File: config.mk
export PLATFORM = ihp-sg13g2
export DESIGN_NAME = triple_sender
export DESIGN_NICKNAME = d
export VERILOG_FILES = /design/src/rtl/triple_sender_pkg.sv /design/src/rtl/wait_timer.sv /design/src/rtl/triple_sender.sv
export SDC_FILE = /design/constraint.sdc
export NUM_CORES = 1
export LEC_CHECK = 0
export BUFFER_PORTS_ARGS = -buffer_cell sg13g2_buf_4
export CORE_MARGIN = 20
export CORE_UTILIZATION = 58
export DETAILED_ROUTE_END_ITERATION = 10
export PLACE_DENSITY_LB_ADDON = 0.12
export SLEW_MARGIN = 20
export SYNTH_ARGS = -nofsm -noshare
export SYNTH_HDL_FRONTEND = slang
export SYNTH_SLANG_ARGS = --single-unit
export TNS_END_PERCENT = 100
File: constraint.sdc
create_clock -name clk -period 2.6 [get_ports clk]
set_clock_uncertainty 0.1 [all_clocks]
set_input_delay 0.52 -clock clk [delete_from_list [all_inputs] [get_ports clk]]
set_output_delay 0.52 -clock clk [all_outputs]
set_load 0.02 [all_outputs]
File: src/rtl/triple_sender_pkg.sv
// Shared types and default sizing for triple_sender and its wait_timer helper.
package triple_sender_pkg;

  typedef enum logic [1:0] {
    IDLE     = 2'd0,
    SEND     = 2'd1,
    WAIT_ACK = 2'd2
  } state_e;

  localparam int unsigned DEF_WIDTH          = 8;
  localparam int unsigned DEF_NUM_WORDS      = 3;
  localparam int unsigned DEF_TIMEOUT_CYCLES = 16;

  // Word index needs at least one bit even for single-word frames.
  function automatic int unsigned idx_width(input int unsigned n);
    return (n > 1) ? $clog2(n) : 1;
  endfunction

endpackage

File: src/rtl/wait_timer.sv
// Loadable up/down cycle counter with synchronous clear and a limit-match flag.
module wait_timer #(
  parameter int unsigned CNT_W = 5
) (
  input  logic             clk,
  input  logic             reset,
  input  logic             clr_i,
  input  logic             load_i,
  input  logic [CNT_W-1:0] load_val_i,
  input  logic             up_i,
  input  logic             en_i,
  input  logic [CNT_W-1:0] limit_i,
  output logic             expired_o
);

  logic [CNT_W-1:0] cnt_q, cnt_d;

  always_comb begin
    cnt_d = cnt_q;
    if (clr_i)       cnt_d = '0;
    else if (load_i) cnt_d = load_val_i;
    else if (en_i)   cnt_d = up_i ? cnt_q + CNT_W'(1) : cnt_q - CNT_W'(1);
  end

  always_ff @(posedge clk) begin
    if (reset) cnt_q <= '0;
    else       cnt_q <= cnt_d;
  end

  assign expired_o = (cnt_q == limit_i);

endmodule

File: src/rtl/triple_sender.sv
// Captures a NUM_WORDS frame, streams it on putFlag/value, then waits for accDone.
// Optional WAIT_ACK abort is enabled by defining TRIPLE_SENDER_TIMEOUT_EN.
module triple_sender
  import triple_sender_pkg::*;
#(
  parameter int unsigned WIDTH          = DEF_WIDTH,
  parameter int unsigned NUM_WORDS      = DEF_NUM_WORDS,
  parameter int unsigned TIMEOUT_CYCLES = DEF_TIMEOUT_CYCLES
) (
  input  logic                       clk,
  input  logic                       reset,
  input  logic                       start,
  input  logic [NUM_WORDS*WIDTH-1:0] words,
  input  logic                       accDone,
  output logic                       putFlag,
  output logic [WIDTH-1:0]           value,
  output logic                       busy,
  output logic                       sent,
  output logic                       err
);

  localparam int unsigned      IDX_W    = idx_width(NUM_WORDS);
  localparam logic [IDX_W-1:0] IDX_LAST = IDX_W'(NUM_WORDS - 1);

  state_e                             state_q, state_d;
  logic [IDX_W-1:0]                   idx_q, idx_d;
  logic [NUM_WORDS-1:0][WIDTH-1:0]    frame_q, frame_d;
  logic                               sent_q, sent_d;
  logic                               err_q, err_d;
  logic                               timeout;

`ifdef TRIPLE_SENDER_TIMEOUT_EN
  localparam int unsigned TMO_W = $clog2(TIMEOUT_CYCLES + 1);

  logic tmr_clr, tmr_en, tmr_expired;

  // Counter is zeroed on the edge entering WAIT_ACK; the TIMEOUT_CYCLES-th
  // WAIT_ACK edge sees it at TIMEOUT_CYCLES-1 and aborts.
  assign tmr_clr = (state_q == SEND) && (idx_q == IDX_LAST);
  assign tmr_en  = (state_q == WAIT_ACK);

  wait_timer #(.CNT_W(TMO_W)) u_timer (
    .clk        (clk),
    .reset      (reset),
    .clr_i      (tmr_clr),
    .load_i     (1'b0),
    .load_val_i ({TMO_W{1'b0}}),
    .up_i       (1'b1),
    .en_i       (tmr_en),
    .limit_i    (TMO_W'(TIMEOUT_CYCLES - 1)),
    .expired_o  (tmr_expired)
  );

  assign timeout = tmr_expired;
`else
  logic unused_cfg;
  assign unused_cfg = |TIMEOUT_CYCLES;
  assign timeout    = 1'b0;
`endif

  always_comb begin
    state_d = state_q;
    idx_d   = idx_q;
    frame_d = frame_q;
    sent_d  = 1'b0;
    err_d   = 1'b0;
    case (state_q)
      IDLE: begin
        if (start) begin
          frame_d = words;
          idx_d   = '0;
          state_d = SEND;
        end
      end
      SEND: begin
        // idx parks on the last word so value keeps showing it afterwards.
        if (idx_q == IDX_LAST) state_d = WAIT_ACK;
        else                   idx_d   = idx_q + IDX_W'(1);
      end
      WAIT_ACK: begin
        if (accDone) begin
          sent_d  = 1'b1;
          state_d = IDLE;
        end else if (timeout) begin
          err_d   = 1'b1;
          state_d = IDLE;
        end
      end
      default: state_d = IDLE;
    endcase
  end

  always_ff @(posedge clk) begin
    if (reset) begin
      state_q <= IDLE;
      idx_q   <= '0;
      frame_q <= '0;
      sent_q  <= 1'b0;
      err_q   <= 1'b0;
    end else begin
      state_q <= state_d;
      idx_q   <= idx_d;
      frame_q <= frame_d;
      sent_q  <= sent_d;
      err_q   <= err_d;
    end
  end

  assign putFlag = (state_q == SEND);
  assign value   = frame_q[idx_q];
  assign busy    = (state_q != IDLE);
  assign sent    = sent_q;
  assign err     = err_q;

endmodule

==> results of run 1 <==
[flip-flops by register name, summed over array words and instances (netlist names)]
name / flops
state_q: 2
sent: 1
idx_q: 2
frame_q: 24
[Yosys cell counts, drive strengths merged]
cell	n	area share
nand3	24	0.078
nor4	2	0.0078
tiehi	1	0.0026
tielo	1	0.0026
a21oi	34	0.11
o21ai	35	0.11
nor2	4	0.012
nor2b	13	0.044
dfrbpq	29	0.51
nand2	9	0.023
and2	1	0.0033
inv	4	0.010
buf	16	0.075
a22oi	1	0.0039
nand2b	1	0.0033
[critical path, stage by stage (launching register included)]
cell and delay (ns):
dfrbpq_1 0.24, nor2b_2 0.17, buf_1 0.18, nand2_1 0.09, o21ai_1 0.06, buf_4 0.14
[cells by family after synthesis]
kind of cell	synth area share
other	0.00521
buffers and inverters	0.0853
flip-flops	0.510
AO/OA/AOI/OAI	0.229
AND/OR/NAND/NOR	0.171
[routing by layer]
layer   share of wire  wire, um  vias to the layer above
Metal1              -         -                      767
Metal2           0.56      3100                      637
Metal3           0.41      2280                       49
Metal4          0.036       203                        0
Metal5              0         0                        -
[report_power, final]
part | internal (mW) | switching, mW
clock | 0.0711 | 0.103
sequential | 0.629 | 0.00923
combinational | 0.0519 | 0.0621
[through the flow]
| step | instance area (um2) | util | setup WS, ns | hold slack [ns] | power, mW |
|---|---|---|---|---|---|
| final | 3580 | 0.805 | 0.874 | 0.214 | 0.927 |
| after global routing | 3580 | 0.805 | 0.754 | 0.229 | 0.961 |
| after CTS | 3580 | 0.805 | 0.868 | 0.215 | 0.929 |
| after detailed placement | 3480 | 0.783 | 1.14 | 0.201 | 0.760 |
| after global placement | 3480 | 0.783 | 1.21 | 0.191 | 0.755 |
| after floorplan | 2990 | - | 1.38 | 0.183 | 0.716 |
[worst max path at each step]
| stage | end | slack, ns |
|---|---|---|
| 2_1_floorplan | value[3] | 1.38 |
| 3_3_place_gp | value[5] | 1.21 |
| 6_report | value[1] | 0.87 |
| 3_5_place_dp | value[1] | 1.14 |
| 4_1_cts | value[1] | 0.87 |
| 5_1_grt | value[1] | 0.75 |
[final cells by class]
class / count / area [um2]
Sequential cell: 29 / 1420
Multi-Input combinational cell: 124 / 1110
Fill cell: 206 / 865
Timing Repair Buffer: 58 / 697
Tie cell: 30 / 218
Clock buffer: 9 / 81.6
Inverter: 4 / 29.0
Clock inverter: 3 / 16.3
==> out/results.ini, run 1 <==
[run_status]
status = finished clean

[timing]
maxSlewHeadroom = 0.926
max_freq_mhz = 579
drv_slew = 0
hold_viol = 0
tightest_slew_ns = 0.185
period_needed_ns = 1.73
drv_fanout = 0
final.setup.tns_ns = 0
finalSetupViolCount = 0
fin_crit_sh = 0.664
rsz0062_at_grt = no

[clocking]
postCtsSetupBuffers = 0
clockBufferDepth = 2
cts_max_level = 3
cts_root_buf = buf_2
postCtsHoldBufs = 0
cts-resized-gates = 0
clkLatencyLatePin_ns = 0.24
cts_tree = built
cts_buffers = 9
cts.clk_slew.worst_paths_ns = 0.06
cts.sinks = 29

[floorplan]
die-area_mm2 = 0.0120
core_region_area_mm2 = 0.00444
rows = 17
die_h_um = 109
taps = 0
ioPinCount = 40
chipWidth_um = 109
start_util = 0.627

[cells_and_area]
final_common_cell = buf_4
final_nets = 284
n_antenna_cell = 0
final_cells = 257
layout-drive-gt1-share = 0.198
area_growth_pct = 28.3
mostFrequentLayoutCells = buf_4, o21ai_1, a21oi_1

[yosys]
ys_types = 22
synth_cells = 175
avgSynthCellArea_um2 = 15.9
ys_warn_count = 1
ys_seq_area_frac = 0.510
synth_area_mm2 = 0.00279
synth_seq_cells = 29

[detailed_routing]
drcViolationCount = 0
viasPerCell = 5.65
drt-wirelength-per-cell_um = 21.7
first_pass_iters = 4
drtIter0Drc = 99
wirelength_um = 5570
vias = 1453
ant_nets = 0

[hold_path]
hold_class = reg2reg
whs_path_depth = 2
min_from = frame_q[18]
min_to = frame_q[18]

[power_and_ir_drop]
p_leak_nw = 74.4
peakVddDrop_mv = 2.41
pwr_density_cell_mw_per_mm2 = 259

[grt]
grt_pass1_wl_um = 9190
grt_pass1_vias = 1484
grt_most_used_layer = Metal2
grtUsagemetal2 = 0.191
metal3_usage = 0.0988
grt_max_degree = 9
track_usage = 0.0695
grtUsagemetal4 = 0.000397
antenna_found_initial = 0
grt-ovfl-total = 0

[setup_path]
critPathCaptureType = output port
path_max_fanout = 7
rr_startpoint = state_q[1]
r2r_slack_ns = 1.39
crit_required_ns = 1.98
cp-start-kind = flop
worst-setup-path-type = reg2out
worst_r2r_endpoint = frame_q[5]
cp.arrival_ns = 1.11
reg2regPathDepth = 5
cp-startpoint = idx_q[0]

[placement]
placedCellCount = 245
port_buffers = 38
dp_hpwl_um = 4490
gp_congestion = 0.502

[run]
maxCapViolCount = 0

No activity file was read; power rests on OpenSTA's default activity.
==> run 2: changes to the inputs <==
Settings changed: CORE_UTILIZATION 58 to 54.
Clock period 2.6 ns to 1.8 ns, I/O delays scaled along.
==> run 2 against run 1 <==
Register-to-register slack worse by 0.89 ns. Routed wire length is 3.7% higher. Critical path depth stayed put. Setup slack worse by 0.62 ns. Critical path type unchanged.
==> out/results.ini, run 2 (synthesized netlist as in run 1, its figures left out) <==
[run_status]
status = finished clean

[placement]
pre_cts_ws_ns = 0.491  ; -0.649 ns
gp_congestion = 0.523  ; +4.2%
place_area_mm2 = 0.00350  ; +0.63%
dp_hpwl_um = 4600  ; +2.6%
port_buffers = 38  ; unchanged
placedCellCount = 248  ; +1.2%

[timing]
rsz0062_at_grt = no
maxSlewHeadroom = 0.928  ; +0.00224
drv_slew = 0  ; unchanged
max_freq_mhz = 646
period_needed_ns = 1.55
drv_fanout = 0  ; unchanged
hold_viol = 0  ; unchanged
tightest_slew_ns = 0.180  ; -0.00562 ns
final.setup.tns_ns = 0  ; unchanged
whs_ns = 0.190  ; -0.0241 ns
fin_ws_ns = 0.252  ; -0.622 ns
finalSetupViolCount = 0  ; unchanged
fin_crit_sh = 0.860

[floorplan]
die_h_um = 112  ; +2.3%
core_region_area_mm2 = 0.00487  ; +9.6%
die-area_mm2 = 0.0125  ; +4.7%
start_util = 0.573  ; -0.0547
rows = 18  ; +1
ioPinCount = 40  ; unchanged
taps = 0  ; unchanged
chipWidth_um = 112  ; +2.3%

[detailed_routing]
first_pass_iters = 4  ; unchanged
drcViolationCount = 0  ; unchanged
viasPerCell = 5.59  ; -1.2%
vias = 1453  ; unchanged
drtIter0Drc = 80  ; -19%
ant_nets = 0  ; unchanged
drt-wirelength-per-cell_um = 22.2  ; +2.5%
wirelength_um = 5780  ; +3.7%

[setup_path]
critPathTopFamily = buffers and inverters
r2r_slack_ns = 0.50  ; -0.89 ns
crit_required_ns = 1.34  ; -0.64 ns
cp.arrival_ns = 1.09  ; -0.02 ns
cpMostUsedCell = buf_1
crit_chain = buf_1 -> buf_1 -> a21oi_1 -> o21ai_1 -> buf_4
path_max_fanout = 7  ; unchanged
cp_num_buf_inv = 3  ; +1
cp-start-kind = flop
crit_slowest_cell = dfrbpq_1
worst-setup-path-type = reg2out
critPathCaptureType = output port
worst_path_largest_cell_delay_ns = 0.23  ; about the same

[clocking]
cts_buffers = 9  ; unchanged
cts.sinks = 29  ; unchanged
cts.clk_slew.worst_paths_ns = 0.04  ; -0.02 ns
clockBufferDepth = 2  ; unchanged
cts_max_level = 3  ; unchanged
cts-resized-gates = 0  ; unchanged
cts_tree = built
postCtsSetupBuffers = 0  ; unchanged
cts_root_buf = buf_4
clkLatencyLatePin_ns = 0.21  ; -0.03 ns
postCtsHoldBufs = 0  ; unchanged

[cells_and_area]
top_register = frame_q
reg.largest.list = frame_q x24, idx_q x2, state_q x2
layout-drive-gt1-share = 0.196  ; -0.00229
final_nets = 287  ; +1.1%
mostFrequentLayoutCells = buf_4, o21ai_1, a21oi_1
largest_reg_flops = 24  ; unchanged
final_common_cell = buf_4
design_area_mm2 = 0.00365  ; +2.0%
area_growth_pct = 30.9
utilization = 0.749  ; -0.0557
final_cells = 260  ; +1.2%
n_antenna_cell = 0  ; unchanged

[grt]
track_usage = 0.0683  ; -0.00119
antenna_found_initial = 0  ; unchanged
grt-ovfl-total = 0  ; unchanged
grt_pass1_vias = 1467  ; -1.1%
grt_max_degree = 9  ; unchanged
grt_pass1_wl_um = 9250  ; +0.71%

[hold_path]
hold_class = in2reg

[run]
maxCapViolCount = 0  ; unchanged

[power_and_ir_drop]
peakVddDrop_mv = 3.10  ; +29%
finalPower_mw = 1.43  ; +55%
pwr_density_cell_mw_per_mm2 = 393  ; +52%
p_leak_nw = 96.7  ; +30%

-- run 2: layout make-up --
| class | count | area (um2) |
|---|---|---|
| timing repair buffer | 61 | 719 |
| sequential | 29 | 1420 |
| multi-input combinational | 124 | 1110 |
| clock inverter | 3 | 16.3 |
| tie | 30 | 218 |
| fill | 238 | 1220 |
| clock buffer | 9 | 131 |
| inverter | 4 | 29.0 |
-- run 2: final timing paths --
check	startpoint	end	cells after the start
worst min register to register	frame_q[8]	frame_q[8]	2
worst min-delay path	reset	state_q[1]	2
worst max-delay path	idx_q[1]	value[5]	5
worst max register to register	state_q[0]	frame_q[13]	6
-- run 2: routing by layer --
metal	up-vias	global-route usage	wire, um
Metal3	36	0.0956	2290
Metal5	-	0	8
Metal2	641	0.191	3340
Metal1	774	-	-
Metal4	2	0	136
-- run 2: worst reg2reg max path, stage by stage (launching register included) --
cell and delay, ns:
dfrbpq_1 0.23, nor2_2 0.11, buf_1 0.20, buf_1 0.16
buf_1 0.17, nand3_1 0.13, a21oi_1 0.08
-- run 2: where the power goes --
| group | total [mW] | internal [mW] | switching, mW |
|---|---|---|---|
| Combinational | 0.166 | 0.0760 | 0.0904 |
| Clock | 0.341 | 0.187 | 0.154 |
| Sequential | 0.927 | 0.912 | 0.0146 |
| Total | 1.43 | 1.18 | 0.259 |
==> run 3: changes to the inputs <==
Settings changed: REMOVE_ABC_BUFFERS set to 1.
==> run 3 against run 2 <==
Final cell count down 1.2%. Utilization down 0.41 points. Register-to-register slack worse by 0.07 ns. First-iteration DRC count down 29%. Global-route usage up 0.10 points. Count of clock-buffer cells in the layout unchanged. Sequential power about the same. Setup slack worse by 0.0037 ns. Non-clock buffer count down 3. Sequential cell count unchanged. Fmax down 0.24%. Critical path type unchanged. Critical endpoint is now value[6]. Largest power group unchanged.
==> out/results.ini, run 3 (synthesized netlist as in run 1, its figures left out) <==
[timing]
maxSlewHeadroom = 0.922  ; -0.00605
max_freq_mhz = 645  ; -0.24%
drv_fanout = 0  ; unchanged
finalSetupViolCount = 0  ; unchanged
whs_ns = 0.201  ; +0.0110 ns
hold_viol = 0  ; unchanged
tightest_slew_ns = 0.195  ; +0.0152 ns
final.setup.tns_ns = 0  ; unchanged
fin_crit_sh = 0.862  ; +0.00205
drv_slew = 0  ; unchanged
rsz0062_at_grt = no
period_needed_ns = 1.55  ; +0.00370 ns

[cells_and_area]
largest_reg_flops = 24  ; unchanged
top_register = frame_q
mostFrequentLayoutCells = buf_4, o21ai_1, a21oi_1
area_growth_pct = 30.1
final_common_cell = buf_4
regArea_mm2 = 0.00142  ; unchanged
layout-drive-gt1-share = 0.202  ; +0.00618
multi_input_area_mm2 = 0.00111  ; unchanged
final_nets = 284  ; -1.0%
reg.largest.list = frame_q x24, idx_q x2, state_q x2
n_antenna_cell = 0  ; unchanged
fill_cells = 229  ; -3.8%

[detailed_routing]
wirelength_um = 5660  ; -2.0%
vias = 1452  ; -0.069%
viasPerCell = 5.65  ; +1.1%
first_pass_iters = 4  ; unchanged
metal2Wirelength_um = 3080  ; -7.9%
ant_nets = 0  ; unchanged
wl_metal4_um = 135  ; -0.74%
wl_metal3_um = 2450  ; +6.9%
drcViolationCount = 0  ; unchanged
drt-wirelength-per-cell_um = 22.0  ; -0.88%
drtIter0Drc = 57  ; -29%

[setup_path]
cp.arrival_ns = 1.09  ; about the same
reg2regPathDepth = 6  ; unchanged
cp-startpoint = idx_q[0]
worst-setup-path-type = reg2out
rr_startpoint = state_q[1]
crit_chain = nor2b_2 -> buf_1 -> nand2_1 -> o21ai_1 -> buf_4
r2r_slack_ns = 0.43  ; -0.07 ns
worst_r2r_endpoint = frame_q[15]
critPathTopFamily = buffers and inverters
worst_path_largest_cell_delay_ns = 0.25  ; +0.02 ns
crit_slowest_cell = dfrbpq_1
critPathCaptureType = output port
cp_num_buf_inv = 2  ; -1
cp-start-kind = flop
setup.worst_path.end = value[6]
crit_required_ns = 1.34  ; about the same
cp.depth = 5  ; unchanged
path_max_fanout = 6  ; -1

[floorplan]
ioPinCount = 40  ; unchanged
start_util = 0.573  ; unchanged
chipWidth_um = 112  ; unchanged
core_region_area_mm2 = 0.00487  ; unchanged
die-area_mm2 = 0.0125  ; unchanged
taps = 0  ; unchanged
rows = 18  ; unchanged
die_h_um = 112  ; unchanged

[clocking]
postCtsSetupBuffers = 0  ; unchanged
cts-resized-gates = 0  ; unchanged
cts_buffers = 9  ; unchanged
cts_root_buf = buf_4
cts.clk_slew.worst_paths_ns = 0.04  ; about the same
clkLatencyLatePin_ns = 0.21  ; about the same
postCtsHoldBufs = 0  ; unchanged
cts_max_level = 3  ; unchanged
cts.sinks = 29  ; unchanged
cts_tree = built
clockBufferDepth = 2  ; unchanged

[grt]
grt_max_degree = 9  ; unchanged
grt-ovfl-total = 0  ; unchanged
track_usage = 0.0693  ; +0.00100
grt_pass1_vias = 1537  ; +4.8%
antenna_found_initial = 0  ; unchanged
grt_pass1_wl_um = 9420  ; +1.8%

[power_and_ir_drop]
pwr_density_cell_mw_per_mm2 = 394  ; +0.10%
finalPower_mw = 1.43  ; -0.44%
peakVddDrop_mv = 3.11  ; +0.20%
p_leak_nw = 100  ; +3.4%

[run_status]
status = finished clean

[placement]
dp_hpwl_um = 4510  ; -2.2%
port_buffers = 38  ; unchanged
gp_congestion = 0.496  ; -5.0%

[run]
maxCapViolCount = 0  ; unchanged

[hold_path]
hold_class = in2reg

==> run 3: routing by layer <==
layer | vias to the layer above | GRT usage | share of wire
Metal1 | 767 | - | -
Metal3 | 36 | 0.105 | 0.43
Metal2 | 649 | 0.183 | 0.54
Metal5 | - | 0 | 0
Metal4 | 0 | 0 | 0.024
==> run 3: worst min path at each step <==
| stage | start | to | slack [ns] | cells past startpoint |
|---|---|---|---|---|
| after floorplan | frame_q[0] | frame_q[0] | 0.18 | 2 |
| after global placement | frame_q[12] | frame_q[12] | 0.19 | 2 |
| after detailed placement | frame_q[12] | frame_q[12] | 0.20 | 2 |
| after CTS | reset | frame_q[12] | 0.19 | 2 |
| after global routing | reset | frame_q[20] | 0.19 | 2 |
| final | reset | frame_q[12] | 0.20 | 2 |
==> run 3: area by class of cell <==
class	count	area share
clock buffers	9	0.0360
tie cells	30	0.0600
inverters	4	0.00800
repair buffers	58	0.193
multi-input cells	124	0.307
flip-flops and latches	29	0.392
clock inverters	3	0.00450
==> run 3: worst register-to-register path, stage by stage, from the launching register on <==
cell	delay, ns
dfrbpq_1	0.23
nor2_2	0.19
buf_2	0.17
buf_1	0.15
buf_1	0.19
nand3_1	0.12
a21oi_1	0.09
==> run 3: where the power goes <==
part	switching [mW]	internal [mW]	total, mW
clock network	0.150	0.187	0.337
logic	0.0902	0.0754	0.166
registers	0.0135	0.912	0.926
total	0.253	1.17	1.43
==> run 3: metrics by stage <==
step                      instances  cell area (um2)  utilization  worst slack (ns)
after floorplan                 187             2780            -             0.618
after global placement          245             3480        0.715             0.460
after detailed placement        245             3480        0.715             0.469
after CTS                       257             3630        0.745             0.222
after global routing            257             3630        0.745             0.132
final                           257             3630        0.745             0.249
